--- src/rtl/dm_pkg.sv ---
// Shared data-memory definitions: load/store op encodings, load-unit state
// encoding and the memory depth used by the load path and the data memory.
package dm_pkg;

  localparam int DM_WORDS = 3072;
  localparam int DM_AW    = 12;

  typedef enum logic [2:0] {
    LD_LW  = 3'b000,
    LD_LB  = 3'b001,
    LD_LH  = 3'b010,
    LD_LBU = 3'b011,
    LD_LHU = 3'b100
  } ld_op_e;

  typedef enum logic [1:0] {
    ST_SB = 2'b00,
    ST_SH = 2'b01,
    ST_SW = 2'b10
  } st_op_e;

  typedef enum logic [1:0] {
    LU_IDLE = 2'b00,
    LU_READ = 2'b01,
    LU_CAPT = 2'b10,
    LU_RESP = 2'b11
  } lu_state_e;

  // Reserved op, misalignment for its width, or an address past the memory.
  function automatic logic ld_req_err(input logic [31:0] addr, input logic [2:0] op);
    logic bad;
    bad = 1'b0;
    case (op)
      LD_LW:          bad = (addr[1:0] != 2'b00);
      LD_LH, LD_LHU:  bad = addr[0];
      LD_LB, LD_LBU:  bad = 1'b0;
      default:        bad = 1'b1;
    endcase
    if (addr[31:14] != 18'd0) bad = 1'b1;
    if (addr[13:2] >= 12'(DM_WORDS)) bad = 1'b1;
    return bad;
  endfunction

endpackage

--- src/rtl/load_extend.sv ---
// Byte/half/word extraction and sign/zero extension of a memory word;
// purely combinational so the pipeline can share it.
module load_extend
  import dm_pkg::*;
(
  input  logic [31:0] word,
  input  logic [1:0]  addr_lo,
  input  logic [2:0]  op,
  output logic [31:0] result
);

  logic [7:0]  byte_sel;
  logic [15:0] half_sel;

  always_comb begin
    byte_sel = word[7:0];
    case (addr_lo)
      2'b00:   byte_sel = word[7:0];
      2'b01:   byte_sel = word[15:8];
      2'b10:   byte_sel = word[23:16];
      default: byte_sel = word[31:24];
    endcase
    half_sel = addr_lo[1] ? word[31:16] : word[15:0];
  end

  always_comb begin
    result = 32'd0;
    case (op)
      LD_LW:   result = word;
      LD_LB:   result = {{24{byte_sel[7]}}, byte_sel};
      LD_LBU:  result = {24'd0, byte_sel};
      LD_LH:   result = {{16{half_sel[15]}}, half_sel};
      LD_LHU:  result = {16'd0, half_sel};
      default: result = 32'd0;
    endcase
  end

endmodule

--- src/rtl/load_unit.sv ---
// Single-outstanding load unit: accepts a load request, reads one word from
// data memory, extracts/extends the result and holds it until consumed.
//
//   state | meaning
//   IDLE  | ready for a request
//   READ  | word-read strobe issued to data memory
//   CAPT  | memory word returned, extracted result registered
//   RESP  | response (data or error) held until rsp_ready
module load_unit
  import dm_pkg::*;
(
  input  logic        clk,
  input  logic        reset,
  input  logic        req_valid,
  output logic        req_ready,
  input  logic [31:0] req_addr,
  input  logic [2:0]  req_op,
  output logic        mem_rd_en,
  output logic [11:0] mem_addr,
  input  logic [31:0] mem_rdata,
  output logic        rsp_valid,
  input  logic        rsp_ready,
  output logic [31:0] rsp_data,
  output logic        rsp_err
);

  lu_state_e   state_q, state_d;
  logic [13:0] addr_q, addr_d;
  logic [2:0]  op_q, op_d;
  logic [31:0] rsp_data_q, rsp_data_d;
  logic        rsp_err_q, rsp_err_d;
  logic [31:0] ext_result;

  load_extend u_load_extend (
    .word    (mem_rdata),
    .addr_lo (addr_q[1:0]),
    .op      (op_q),
    .result  (ext_result)
  );

  always_comb begin
    state_d    = state_q;
    addr_d     = addr_q;
    op_d       = op_q;
    rsp_data_d = rsp_data_q;
    rsp_err_d  = rsp_err_q;
    req_ready  = 1'b0;
    mem_rd_en  = 1'b0;
    mem_addr   = 12'd0;
    rsp_valid  = 1'b0;
    rsp_data   = 32'd0;
    rsp_err    = 1'b0;

    case (state_q)
      LU_IDLE: begin
        req_ready = 1'b1;
        if (req_valid) begin
          addr_d = req_addr[13:0];
          op_d   = req_op;
          if (ld_req_err(req_addr, req_op)) begin
            rsp_data_d = 32'd0;
            rsp_err_d  = 1'b1;
            state_d    = LU_RESP;
          end else begin
            state_d = LU_READ;
          end
        end
      end
      LU_READ: begin
        mem_rd_en = 1'b1;
        mem_addr  = addr_q[13:2];
        state_d   = LU_CAPT;
      end
      LU_CAPT: begin
        // Memory word is valid this cycle; address held for the read path.
        mem_addr   = addr_q[13:2];
        rsp_data_d = ext_result;
        rsp_err_d  = 1'b0;
        state_d    = LU_RESP;
      end
      LU_RESP: begin
        rsp_valid = 1'b1;
        rsp_data  = rsp_data_q;
        rsp_err   = rsp_err_q;
        if (rsp_ready) begin
          rsp_data_d = 32'd0;
          rsp_err_d  = 1'b0;
          state_d    = LU_IDLE;
        end
      end
      default: state_d = LU_IDLE;
    endcase
  end

  always_ff @(posedge clk) begin
    if (reset) begin
      state_q    <= LU_IDLE;
      addr_q     <= 14'd0;
      op_q       <= 3'd0;
      rsp_data_q <= 32'd0;
      rsp_err_q  <= 1'b0;
    end else begin
      state_q    <= state_d;
      addr_q     <= addr_d;
      op_q       <= op_d;
      rsp_data_q <= rsp_data_d;
      rsp_err_q  <= rsp_err_d;
    end
  end

endmodule

--- config.mk ---
export PLATFORM = asap7
export DESIGN_NAME = load_unit
export DESIGN_NICKNAME = d
export VERILOG_FILES = /design/src/rtl/dm_pkg.sv /design/src/rtl/load_extend.sv /design/src/rtl/load_unit.sv
export SDC_FILE = /design/constraint.sdc
export NUM_CORES = 1
export LEC_CHECK = 0
export ABC_AREA = 1
export BUFFER_PORTS_ARGS = -buffer_cell BUFx4_ASAP7_75t_R
export CORE_UTILIZATION = 35
export CORNER = WC
export CTS_CLUSTER_DIAMETER = 10
export DETAILED_ROUTE_END_ITERATION = 8
export PLACE_DENSITY = 0.63
export SLEW_MARGIN = 20
export SYNTH_ARGS = -nofsm -noshare
export SYNTH_HDL_FRONTEND = slang
export SYNTH_SLANG_ARGS = --single-unit
--- constraint.sdc ---
# times in ps, capacitances in fF
create_clock -name clk -period 570 [get_ports clk]
set_clock_uncertainty 20 [all_clocks]
set_input_delay 57 -clock clk [delete_from_list [all_inputs] [get_ports clk]]
set_output_delay 57 -clock clk [all_outputs]
set_load 1 [all_outputs]
; ---- Yosys cells after proc, flatten, opt, wreduce, memory -nomap -nowiden
; Cells that the tools add are included.
[word_totals]
regBits = 52
inputBits = 71
[classes]
eq_ne = 16
order_cmp = 1
muxes = 26
n_reduce_logical = 13
[ops]
columns = operator, n
row1 = 32-bit one-hot mux with 5 select lines, 1
row2 = 32-bit 2-to-1 mux, 4
row3 = 32-bit one-hot mux with 3 select lines, 1
row4 = 8-bit one-hot mux with 3 select lines, 1
row5 = 18-bit nonzero test, 1
row6 = 16-bit 2-to-1 mux, 1
row7 = "3-bit by 2-bit == test with 1-bit output, second input constant", 4
row8 = "12-bit >= comparator, second input constant", 1
row9 = 12-bit 2-to-1 mux, 1
row10 = 1-bit 2-to-1 mux, 11
row11 = 2-bit one-hot mux with 4 select lines, 1
row12 = "2-bit == test, second input constant", 3
row13 = "3-bit by 1-bit == test with 1-bit output, second input constant", 2
row14 = "3-bit == test, second input constant", 2
row15 = 3-bit logical NOT, 2
row16 = 2-bit 2-to-1 mux, 3
row17 = "2-bit != test, second input constant", 3
row18 = 1-bit one-hot mux with 3 select lines, 2
row19 = 2-bit OR reduction, 3
row20 = "2-bit by 1-bit == test with 1-bit output, second input constant", 2
row21 = 2-bit logical NOT, 2
row22 = 2-bit AND reduction, 2
row23 = 4-bit AND reduction, 1
row24 = 3-bit nonzero test, 1
row25 = 2-bit nonzero test, 1

; ---- Logic depth before layout (Yosys ltp)
; Gate-level depths: netlist (run 1).
[logic_depth]
ltp_word = 10
mapped_depth = 10
depth_no_buf = 9

; ---- Modules after synthesis
; A second synthesis (run 1) with hierarchy kept.
[unflattened]
cells_unflattened = 586
hier_area_um2 = 62.475
[modules_own_cells]
columns = module, cells_each, seq_area_each_um2, instances, area_each_um2
row1 = load_unit, 405, 15.163, 1, 44.075
row2 = load_extend, 181, 0.000, 1, 18.400

; ---- Worst setup path before layout (run 1)
; No wires, ideal clock.
[synth_path]
path_kind = reg-to-output
startpoint = register state_q[0]
endpoint = output mem_addr[10]
arrival_time_ps = 361.6
required_time_ps = 493.0
path_slack_ps = 131.4
path_stages_with_launch = 6
cell_sequence = DFFHQNx1 -> INVx1 -> NOR2x1 -> NOR2x1 -> BUFx2 -> NOR2x1
[synth_via]
elab_chain_cells = 3
elab_cells_between_ends = 4
[synth_rtl]
columns = element, line
row1 = from (decl), load_unit.sv:27  ; lu_state_e state_q, state_d;
row2 = from (signal assigned), load_unit.sv:103  ; state_q <= state_d;
row3 = 2-bit == test / 2-bit by 1-bit == test with 1-bit output (equally long branches), load_unit.sv:54  ; case (state_q)
row4 = 2-bit OR reduction (no source line) (*), n/a
row5 = 12-bit 2-to-1 mux (*), load_unit.sv:54
row6 = to (decl), load_unit.sv:19  ; output logic [11:0] mem_addr,
; Every way passes the cells marked *; elsewhere a longest branch is shown, timed or not.

; ---- Worst setup path after layout (run 1)
[layout_path]
startpoint = register state_q[0]
endpoint = output mem_addr[2]
; Same word-level chain as after synthesis.

==> impl_metrics.yaml, run 1 <==
power_and_ir_drop:
  swShare_pct: 34.0
  internal_power_mw: 0.163
  pwr-share-comb_pct: 38.1
  p_seq_share_pct: 40.5
  p_sw_mw: 0.0843
  ir_drop_mv: 1.25
  power_density_mw_per_mm2: 3760
  p_clk_share_pct: 21.4
  leakagePower_nw: 926
timing:
  setup_viol: 0
  fin_crit_ps: 532
  grt_setup_unrepaired: "false"
  slew_viol_final: 0
  whs_ps: 13.7
  hold_violations: 0
  post-route-period-util_pct: 93.3
  slew-limit-headroom_pct: 37.0
  timing.fmax_mhz: 1880
  tightest_slew_ps: 202
  setup_tns_ps: 0
worst_setup_path:
  r2r-end: "rsp_data_q[0]"
  path_max_fanout: 13
  start_kind: "register"
  worstRegToRegCells: 6
  end_kind: "output port"
  worstPathRequired_ps: 493
  path_class: "register to output port"
  rrSetupSlack_ps: 82
  crit_arrival_ps: 455
  r2r_start: "state_q[0]"
layout:
  final_layout_size_suffix_gt1_share_pct: 37.7
  fin_area_sq_um: 65.9
  diodes: 0
  final_nets: 637
  layout_commonest_cell: "BUFx4"
  layout_common_cells: "BUFx4, AND2x2, INVx1, NAND2x1, DFFHQNx1"
  syn2layout_area_growth_pct: 26.4
routing:
  drt-total-wl_mm: 1.19
  route.detailed.vias_per_inst: 6.15
  ant_nets: 0
  drc_errors: 0
  drtIter0Drc: 77
  dr.pass1.iters: 4
  wire_per_inst_microns: 1.81
  vias: 4029
logic_synthesis:
  synth_nets: 536
  synthCells: 465
  netlist_area_sq_um: 52.1
  avgSynthCellArea_sq_um: 0.112
  synth-seq-area-share_pct: 29.1
  synth_cell_type_count: 22
  yosysWarnings: 1
  synth_seq_cells: 52
floorplanning:
  fp-row-count: 44
  pin_count: 119
  die_w_microns: 14.2
  die-area_sq_um: 202
  core_sq_um: 144
  initial_core_util_pct: 36.1
  fp.dieH_microns: 14.2
place:
  placed_area_sq_um: 64.7
  gp_congestion: 0.572
  dp_hpwl_microns: 958
  portBuffers: 118
clock_tree:
  htree_levels: 2
  numCtsBuffers: 5
  cts_buffer_depth: 2
  clk_latency_ps: 87
  cts_root_buf: "BUFx4"
  clkTransAtPathRegs_ps: 47
  cts_tree: "built"
  cts_sinks: 52
  postCtsSetupRepairBufs: 0
global_route:
  m2_usage_pct: 15.3
  grt_pass1_wl_mm: 1.89
  grt_pass1_vias: 4046
  grt_max_degree: 36
  grt_busiest_layer: "M2"
  grtUsagem4_pct: 3.35
  overflow: 0
  grt_usage_pct: 7.34
  m3_usage_pct: 15.1
flow_run:
  cap_violations: 0
hold_path:
  min_path_cells: 3
  hp-class: "primary input to register"
  min_from: "req_addr[4]"
  holdPathEnd: "addr_q[4]"
outcome:
  status: "finished clean"
## cells by family (layout without fill, tap and decap cells)
group / Yosys count / in the layout / synth area share [%]
and+or+nand+nor: 191 / 191 / 32.6
AOI/OAI and AO/OA: 134 / 134 / 28.0
buffers and inverters: 88 / 190 / 10.3
DFF: 52 / 52 / 29.1
## state kept, by name (all words and copies together), names as in the netlist
signal,cells
rsp_data_q,32
addr_q,14
op_q,3
state_q,2
rsp_err_q,1
## synth_stat cells
master / number / area share, %
NAND3x1: 1 / 0.31
BUFx2: 26 / 3.6
AOI21x1: 45 / 10
BUFx6f: 5 / 1.4
OAI21x1: 29 / 6.5
INVx1: 52 / 4.4
NOR2x1: 41 / 6.9
BUFx3: 2 / 0.34
OA211x2: 5 / 1.1
OA21x2: 2 / 0.39
NAND2x1: 52 / 8.7
AND3x1: 28 / 4.7
AND2x4: 1 / 0.28
OR4x1: 1 / 0.20
NAND2x2: 1 / 0.28
BUFx4: 2 / 0.39
DFFHQNx1: 52 / 29
NOR2x2: 1 / 0.28
AO21x1: 44 / 7.4
AOI22x1: 9 / 2.5
AND2x2: 65 / 11
INVx5: 1 / 0.20
## critical path, cell delays in order, from the launching register on
cell and delay (ps):
DFFHQNx1 120, INVx1 55, NOR2x1 42, NOR2x2 67
NOR2x1 33, BUFx4 46
## area by class of cell
class	count	area, sq um
multi-input cells	325	31.6
well taps	88	2.57
repair buffers	129	13.1
clock buffers	7	0.919
clock inverters	1	0.102
inverters	53	2.38
fillers	787	78.5
flip-flops and latches	52	15.2
## per-stage QoR
stage	instances	util, %	setup slack [ps]	power [mW]
3_5_place_dp	646	44.8	88.1	0.198
3_3_place_gp	646	44.8	105	0.197
2_1_floorplan	465	-	131	0.179
4_1_cts	655	45.6	36.9	0.249
5_1_grt	655	45.6	16.5	0.257
6_report	655	45.6	38.1	0.248
## metal layers
layer	wire, microns	up-vias
M1	-	1687
M2	447	2076
M3	569	220
M4	123	46
M5	44	0
M6	0	0
M7	0	-
## power by group through the flow
stage          registers (mW)  logic [mW]  clock network [mW]
2_1_floorplan           0.103      0.0766                   0
3_3_place_gp            0.104      0.0933                   0
3_5_place_dp            0.104      0.0942                   0
4_1_cts                 0.100      0.0948              0.0543
5_1_grt                 0.101      0.0996              0.0563
6_report                0.100      0.0945              0.0530
## timing repair
| action | 4_1_cts | 5_1_grt |
|---|---|---|
| hold buffers | 1 | 0 |
| endpoints found under the setup margin | 12 | 0 |
| resized for setup | 1 | 0 |
| endpoints found under the hold margin | 14 | 0 |
## how the worst max path moves through the flow
| stage | startpoint | endpoint | slack, ps |
|---|---|---|---|
| 2_1_floorplan | state_q[0] | mem_addr[10] | 131 |
| 3_3_place_gp | state_q[0] | mem_addr[3] | 105 |
| 3_5_place_dp | state_q[0] | mem_addr[2] | 88 |
| 4_1_cts | state_q[0] | mem_addr[9] | 37 |
| 5_1_grt | state_q[0] | mem_addr[9] | 17 |
| 6_report | state_q[0] | mem_addr[2] | 38 |
Note: power is estimated with default switching activity, not from simulation.
==> inputs of run 2 (changes only) <==
--- a/config.mk
+++ b/config.mk
@@ -7,9 +7,9 @@
 export LEC_CHECK = 0
 export ABC_AREA = 1
 export BUFFER_PORTS_ARGS = -buffer_cell BUFx4_ASAP7_75t_R
+export CORE_ASPECT_RATIO = 1.1
 export CORE_UTILIZATION = 35
 export CORNER = WC
-export CTS_CLUSTER_DIAMETER = 10
 export DETAILED_ROUTE_END_ITERATION = 8
 export PLACE_DENSITY = 0.63
 export SLEW_MARGIN = 20
==> run 2 against run 1 <==
Non-clock buffer count down 1; final cell count up 0.76%; wire length up 0.17%; hold slack better by 1.8 ps; sequential share of layout area about the same; critical path type unchanged; critical endpoint is now mem_addr[6]; largest cell class unchanged; largest power group unchanged.
==> impl_metrics.yaml, run 2 (same netlist as run 1, synthesis figures left out) <==
global_route:
  grt_busiest_layer: "M2"
  m2_usage_pct: 15.6
  grt_max_degree: 36
  grtUsagem4_pct: 3.35
  grt_usage_pct: 7.48
  overflow: 0
  m3_usage_pct: 15.0
  grt_pass1_vias: 3937
  grt_pass1_wl_mm: 1.90
place:
  placed_area_sq_um: 64.7
  post-place-ws_ps: 92.0
  gp_congestion: 0.609
  dp_hpwl_microns: 967
  portBuffers: 118
  placed_cells: 651
routing:
  wire_per_inst_microns: 1.80
  drt-total-wl_mm: 1.19
  ant_nets: 0
  route.detailed.vias_per_inst: 6.07
  vias: 4004
  dr.pass1.iters: 3
  drtIter0Drc: 59
  drc_errors: 0
flow_run:
  cap_violations: 0
power_and_ir_drop:
  ir_drop_mv: 1.22
  swShare_pct: 33.0
  leakagePower_nw: 924
  p_seq_share_pct: 40.1
  power_density_mw_per_mm2: 3800
  internal_power_mw: 0.167
  pwr-share-comb_pct: 37.2
  p_sw_mw: 0.0827
  finalPower_mw: 0.250
  p_clk_share_pct: 22.7
worst_setup_path:
  crit_arrival_ps: 446
  end_kind: "output port"
  path_max_fanout: 13
  worstPathRequired_ps: 493
  path_class: "register to output port"
  worstPathCellList: "INVx1 > NOR2x1 > NOR2x2 > NOR2x1 > BUFx4"
  worstRegToRegCells: 6
  cp_slowest_stage_delay_ps: 120
  start_kind: "register"
  cp_common_cell: "NOR2x1"
  critical_path.slowest_cell: "DFFHQNx1"
timing:
  timing.fmax_mhz: 1910
  hold_violations: 0
  slew_viol_final: 0
  fin_crit_ps: 523
  fin_ws_ps: 47.5
  post-route-period-util_pct: 91.7
  grt_setup_unrepaired: "false"
  slew-limit-headroom_pct: 27.2
  setup_tns_ps: 0
  setup_viol: 0
  tightest_slew_ps: 233
floorplanning:
  fp-row-count: 47
  initial_core_util_pct: 35.5
  die-area_sq_um: 202
  core_sq_um: 147
  fp.dieH_microns: 14.8
  die_w_microns: 13.6
  pin_count: 119
layout:
  fin_area_sq_um: 66.0
  largest_reg_flops: 32
  syn2layout_area_growth_pct: 26.6
  final_nets: 636
  fin_cells: 660
  layout_commonest_cell: "BUFx4"
  multi_input_area_sq_um: 31.6
  fillers: 798
  layout_common_cells: "BUFx4, AND2x2, INVx1, NAND2x1, DFFHQNx1"
  diodes: 0
  top_register: "rsp_data_q"
  regArea_sq_um: 15.2
  final_layout_size_suffix_gt1_share_pct: 37.6
  largestRegisters: "rsp_data_q (32), addr_q (14), op_q (3)"
clock_tree:
  clk_latency_ps: 84
  cts_sinks: 52
  cts_root_buf: "BUFx4"
  htree_levels: 2
  cts_buffer_depth: 2
  numCtsBuffers: 5
  clkTransAtPathRegs_ps: 43
  cts_tree: "built"
hold_path:
  hp-class: "primary input to register"
  min_path_cells: 3
outcome:
  status: "finished clean"
[run 2: critical path: cells and delay by family (launching register included)]
kind,cells,cell delay (ps)
AND/OR/NAND/NOR,3,139
buffers and inverters,2,99
flip-flops,1,120
[run 2: worst paths after layout]
kind / to / slack [ps] / from
worst max-delay path: mem_addr[6] / 47 / state_q[0]
worst min register to register: rsp_err_q / 58 / rsp_err_q
worst min-delay path: addr_q[5] / 16 / req_addr[5]
worst max register to register: rsp_data_q[0] / 88 / state_q[0]
[run 2: power by group through the flow]
stage / Clock, mW / Sequential [mW] / Combinational, mW
finish: 0.0568 / 0.100 / 0.0932
floorplan: 0 / 0.103 / 0.0766
detailed placement: 0 / 0.104 / 0.0933
global placement: 0 / 0.104 / 0.0924
CTS: 0.0578 / 0.100 / 0.0938
global route: 0.0601 / 0.101 / 0.0982
[run 2: cell type report]
cell class	instances	share of cell area [%]
Inverter	53	3.60
Tap cell	94	4.15
Clock buffer	8	1.72
Multi-Input combinational cell	325	47.9
Timing Repair Buffer	128	19.6
Sequential cell	52	23.0
[run 2: metal layers]
metal	share of wire, %	wire [microns]
M4	11	125
M6	0	0
M3	47	557
M7	0	0
M5	4.6	55
M2	38	448
[run 2: repair_timing]
item                       4_1_cts  5_1_grt
hold buffers                     1        0
setup buffers                    0        0
setup endpoints to repair       12        0
hold endpoints to repair        11        0
gates resized for setup          1        0
[run 2: metrics by stage]
| stage | utilization (%) | hold WS, ps |
|---|---|---|
| 2_1_floorplan | - | 55.6 |
| 3_3_place_gp | 44.1 | 58.3 |
| 3_5_place_dp | 44.1 | 58.9 |
| 4_1_cts | 45.0 | 13.7 |
| 5_1_grt | 45.0 | 10.6 |
| 6_report | 45.0 | 15.5 |
==> inputs of run 3 (changes only) <==
--- a/config.mk
+++ b/config.mk
@@ -8,10 +8,10 @@
 export ABC_AREA = 1
 export BUFFER_PORTS_ARGS = -buffer_cell BUFx4_ASAP7_75t_R
 export CORE_ASPECT_RATIO = 1.1
-export CORE_UTILIZATION = 35
+export CORE_UTILIZATION = 50
 export CORNER = WC
 export DETAILED_ROUTE_END_ITERATION = 8
-export PLACE_DENSITY = 0.63
+export PLACE_DENSITY = 0.82
 export SLEW_MARGIN = 20
 export SYNTH_ARGS = -nofsm -noshare
 export SYNTH_HDL_FRONTEND = slang
==> run 3 against run 2 <==
Sequential power about the same; flip-flop and latch count unchanged; total power decreased by 1.5%; first-iteration DRC count increased by 64%; final cell count decreased by 0.61%; combinational power increased by 0.8%; global-route usage increased by 2.0 points; wire length decreased by 4.8%; sequential share of layout area decreased by 0.071 points; critical path type unchanged; largest cell class unchanged.
==> impl_metrics.yaml, run 3 (same netlist as run 1, synthesis figures left out) <==
outcome:
  status: "finished clean"
hold_path:
  hp-class: "primary input to register"
routing:
  route.m3.wl_microns: 584
  drtIter0Drc: 97
  wl_m4_microns: 116
  route.detailed.vias_per_inst: 6.21
  ant_nets: 0
  dr.pass1.iters: 3
  wirelength_m2_microns: 393
  vias: 4077
  drc_errors: 0
  drt-total-wl_mm: 1.13
  wire_per_inst_microns: 1.72
place:
  dp_hpwl_microns: 894
  portBuffers: 118
  gp_congestion: 0.579
  post-place-ws_ps: 89.4
  placed_cells: 635
  placed_area_sq_um: 64.2
floorplanning:
  fp.dieH_microns: 12.7
  pin_count: 119
  core_sq_um: 102
  fp-row-count: 39
  die_w_microns: 11.7
  die-area_sq_um: 149
  initial_core_util_pct: 51.2
layout:
  final_layout_size_suffix_gt1_share_pct: 38.9
  regArea_sq_um: 15.2
  largestRegisters: "rsp_data_q (32), addr_q (14), op_q (3)"
  fin_area_sq_um: 66.2
  fin_cells: 656
  syn2layout_area_growth_pct: 27.0
  diodes: 0
  fin_util_pct: 65.0
  top_register: "rsp_data_q"
  layout_commonest_cell: "BUFx4"
  layout_common_cells: "BUFx4, AND2x2, INVx1, NAND2x1, DFFHQNx1"
  fillers: 576
  final_nets: 648
  largest_reg_flops: 32
  multi_input_area_sq_um: 31.6
timing:
  setup_tns_ps: 0
  fin_ws_ps: 31.2
  tightest_slew_ps: 181
  fin_crit_ps: 539
  slew-limit-headroom_pct: 43.5
  whs_ps: 7.29
  timing.fmax_mhz: 1860
  setup_viol: 0
  hold_violations: 0
  grt_setup_unrepaired: "false"
  slew_viol_final: 0
  post-route-period-util_pct: 94.5
power_and_ir_drop:
  leakagePower_nw: 931
  pwr-share-comb_pct: 38.1
  p_seq_share_pct: 40.8
  swShare_pct: 34.5
  internal_power_mw: 0.161
  p_sw_mw: 0.0851
  power_density_mw_per_mm2: 3730
  finalPower_mw: 0.247
  p_clk_share_pct: 21.1
  ir_drop_mv: 1.40
worst_setup_path:
  path_class: "register to output port"
  end_kind: "output port"
  crit_arrival_ps: 462
  path_max_fanout: 13
  start_kind: "register"
  worstPathRequired_ps: 493
global_route:
  grt_max_degree: 37
  grt_pass1_wl_mm: 1.87
  grt_usage_pct: 9.52
  grt_pass1_vias: 4192
  overflow: 0
clock_tree:
  clkTransAtPathRegs_ps: 79
  cts_tree: "built"
  cts_root_buf: "BUFx2"
  cts_sinks: 52
  htree_levels: 2
  clk_latency_ps: 92
  numCtsBuffers: 5
  cts_buffer_depth: 2
flow_run:
  cap_violations: 0
run 3: path summary, 6_finish.rpt:
check	startpoint	end	slack [ps]	depth (start not counted)
setup / recovery	state_q[0]	mem_addr[8]	31	5
hold / removal	mem_rdata[26]	rsp_data_q[26]	7	4
setup reg to reg	state_q[0]	rsp_data_q[6]	86	6
hold reg to reg	rsp_err_q	rsp_err_q	56	1
run 3: repair_timing:
item	CTS	global route
hold buffers	13	0
setup buffers	0	0
resized for setup	1	0
endpoints found under the hold margin	14	0
setup endpoints to repair	12	0
run 3: routing by layer:
layer  up-vias  global-route usage [%]  share of wire, %
M3         226                    20.7                52
M4          48                    4.03                10
M7           -                       0                 0
M5           0                    2.62               3.3
M2        2094                    18.8                35
M1        1709                       -                 -
M6           0                       0                 0
run 3: area by class of cell:
cell class | count | area share [%]
timing repair buffer | 140 | 20.8
clock inverter | 2 | 0.286
sequential | 52 | 22.9
clock buffer | 6 | 1.21
tap | 78 | 3.44
inverter | 53 | 3.59
multi-input combinational | 325 | 47.8
run 3: power groups by stage:
| stage | Clock (mW) | Combinational, mW | Sequential [mW] |
|---|---|---|---|
| finish | 0.0520 | 0.0939 | 0.101 |
| CTS | 0.0526 | 0.0941 | 0.101 |
| detailed placement | 0 | 0.0925 | 0.104 |
| global placement | 0 | 0.0914 | 0.104 |
| floorplan | 0 | 0.0766 | 0.103 |
| global route | 0.0550 | 0.0988 | 0.101 |
run 3: critical path, cell delays in order (launching register included):
cell and delay (ps):
DFFHQNx1 127, INVx1 53, NOR2x1 40, NOR2x2 66, NOR2x1 34, BUFx4 47
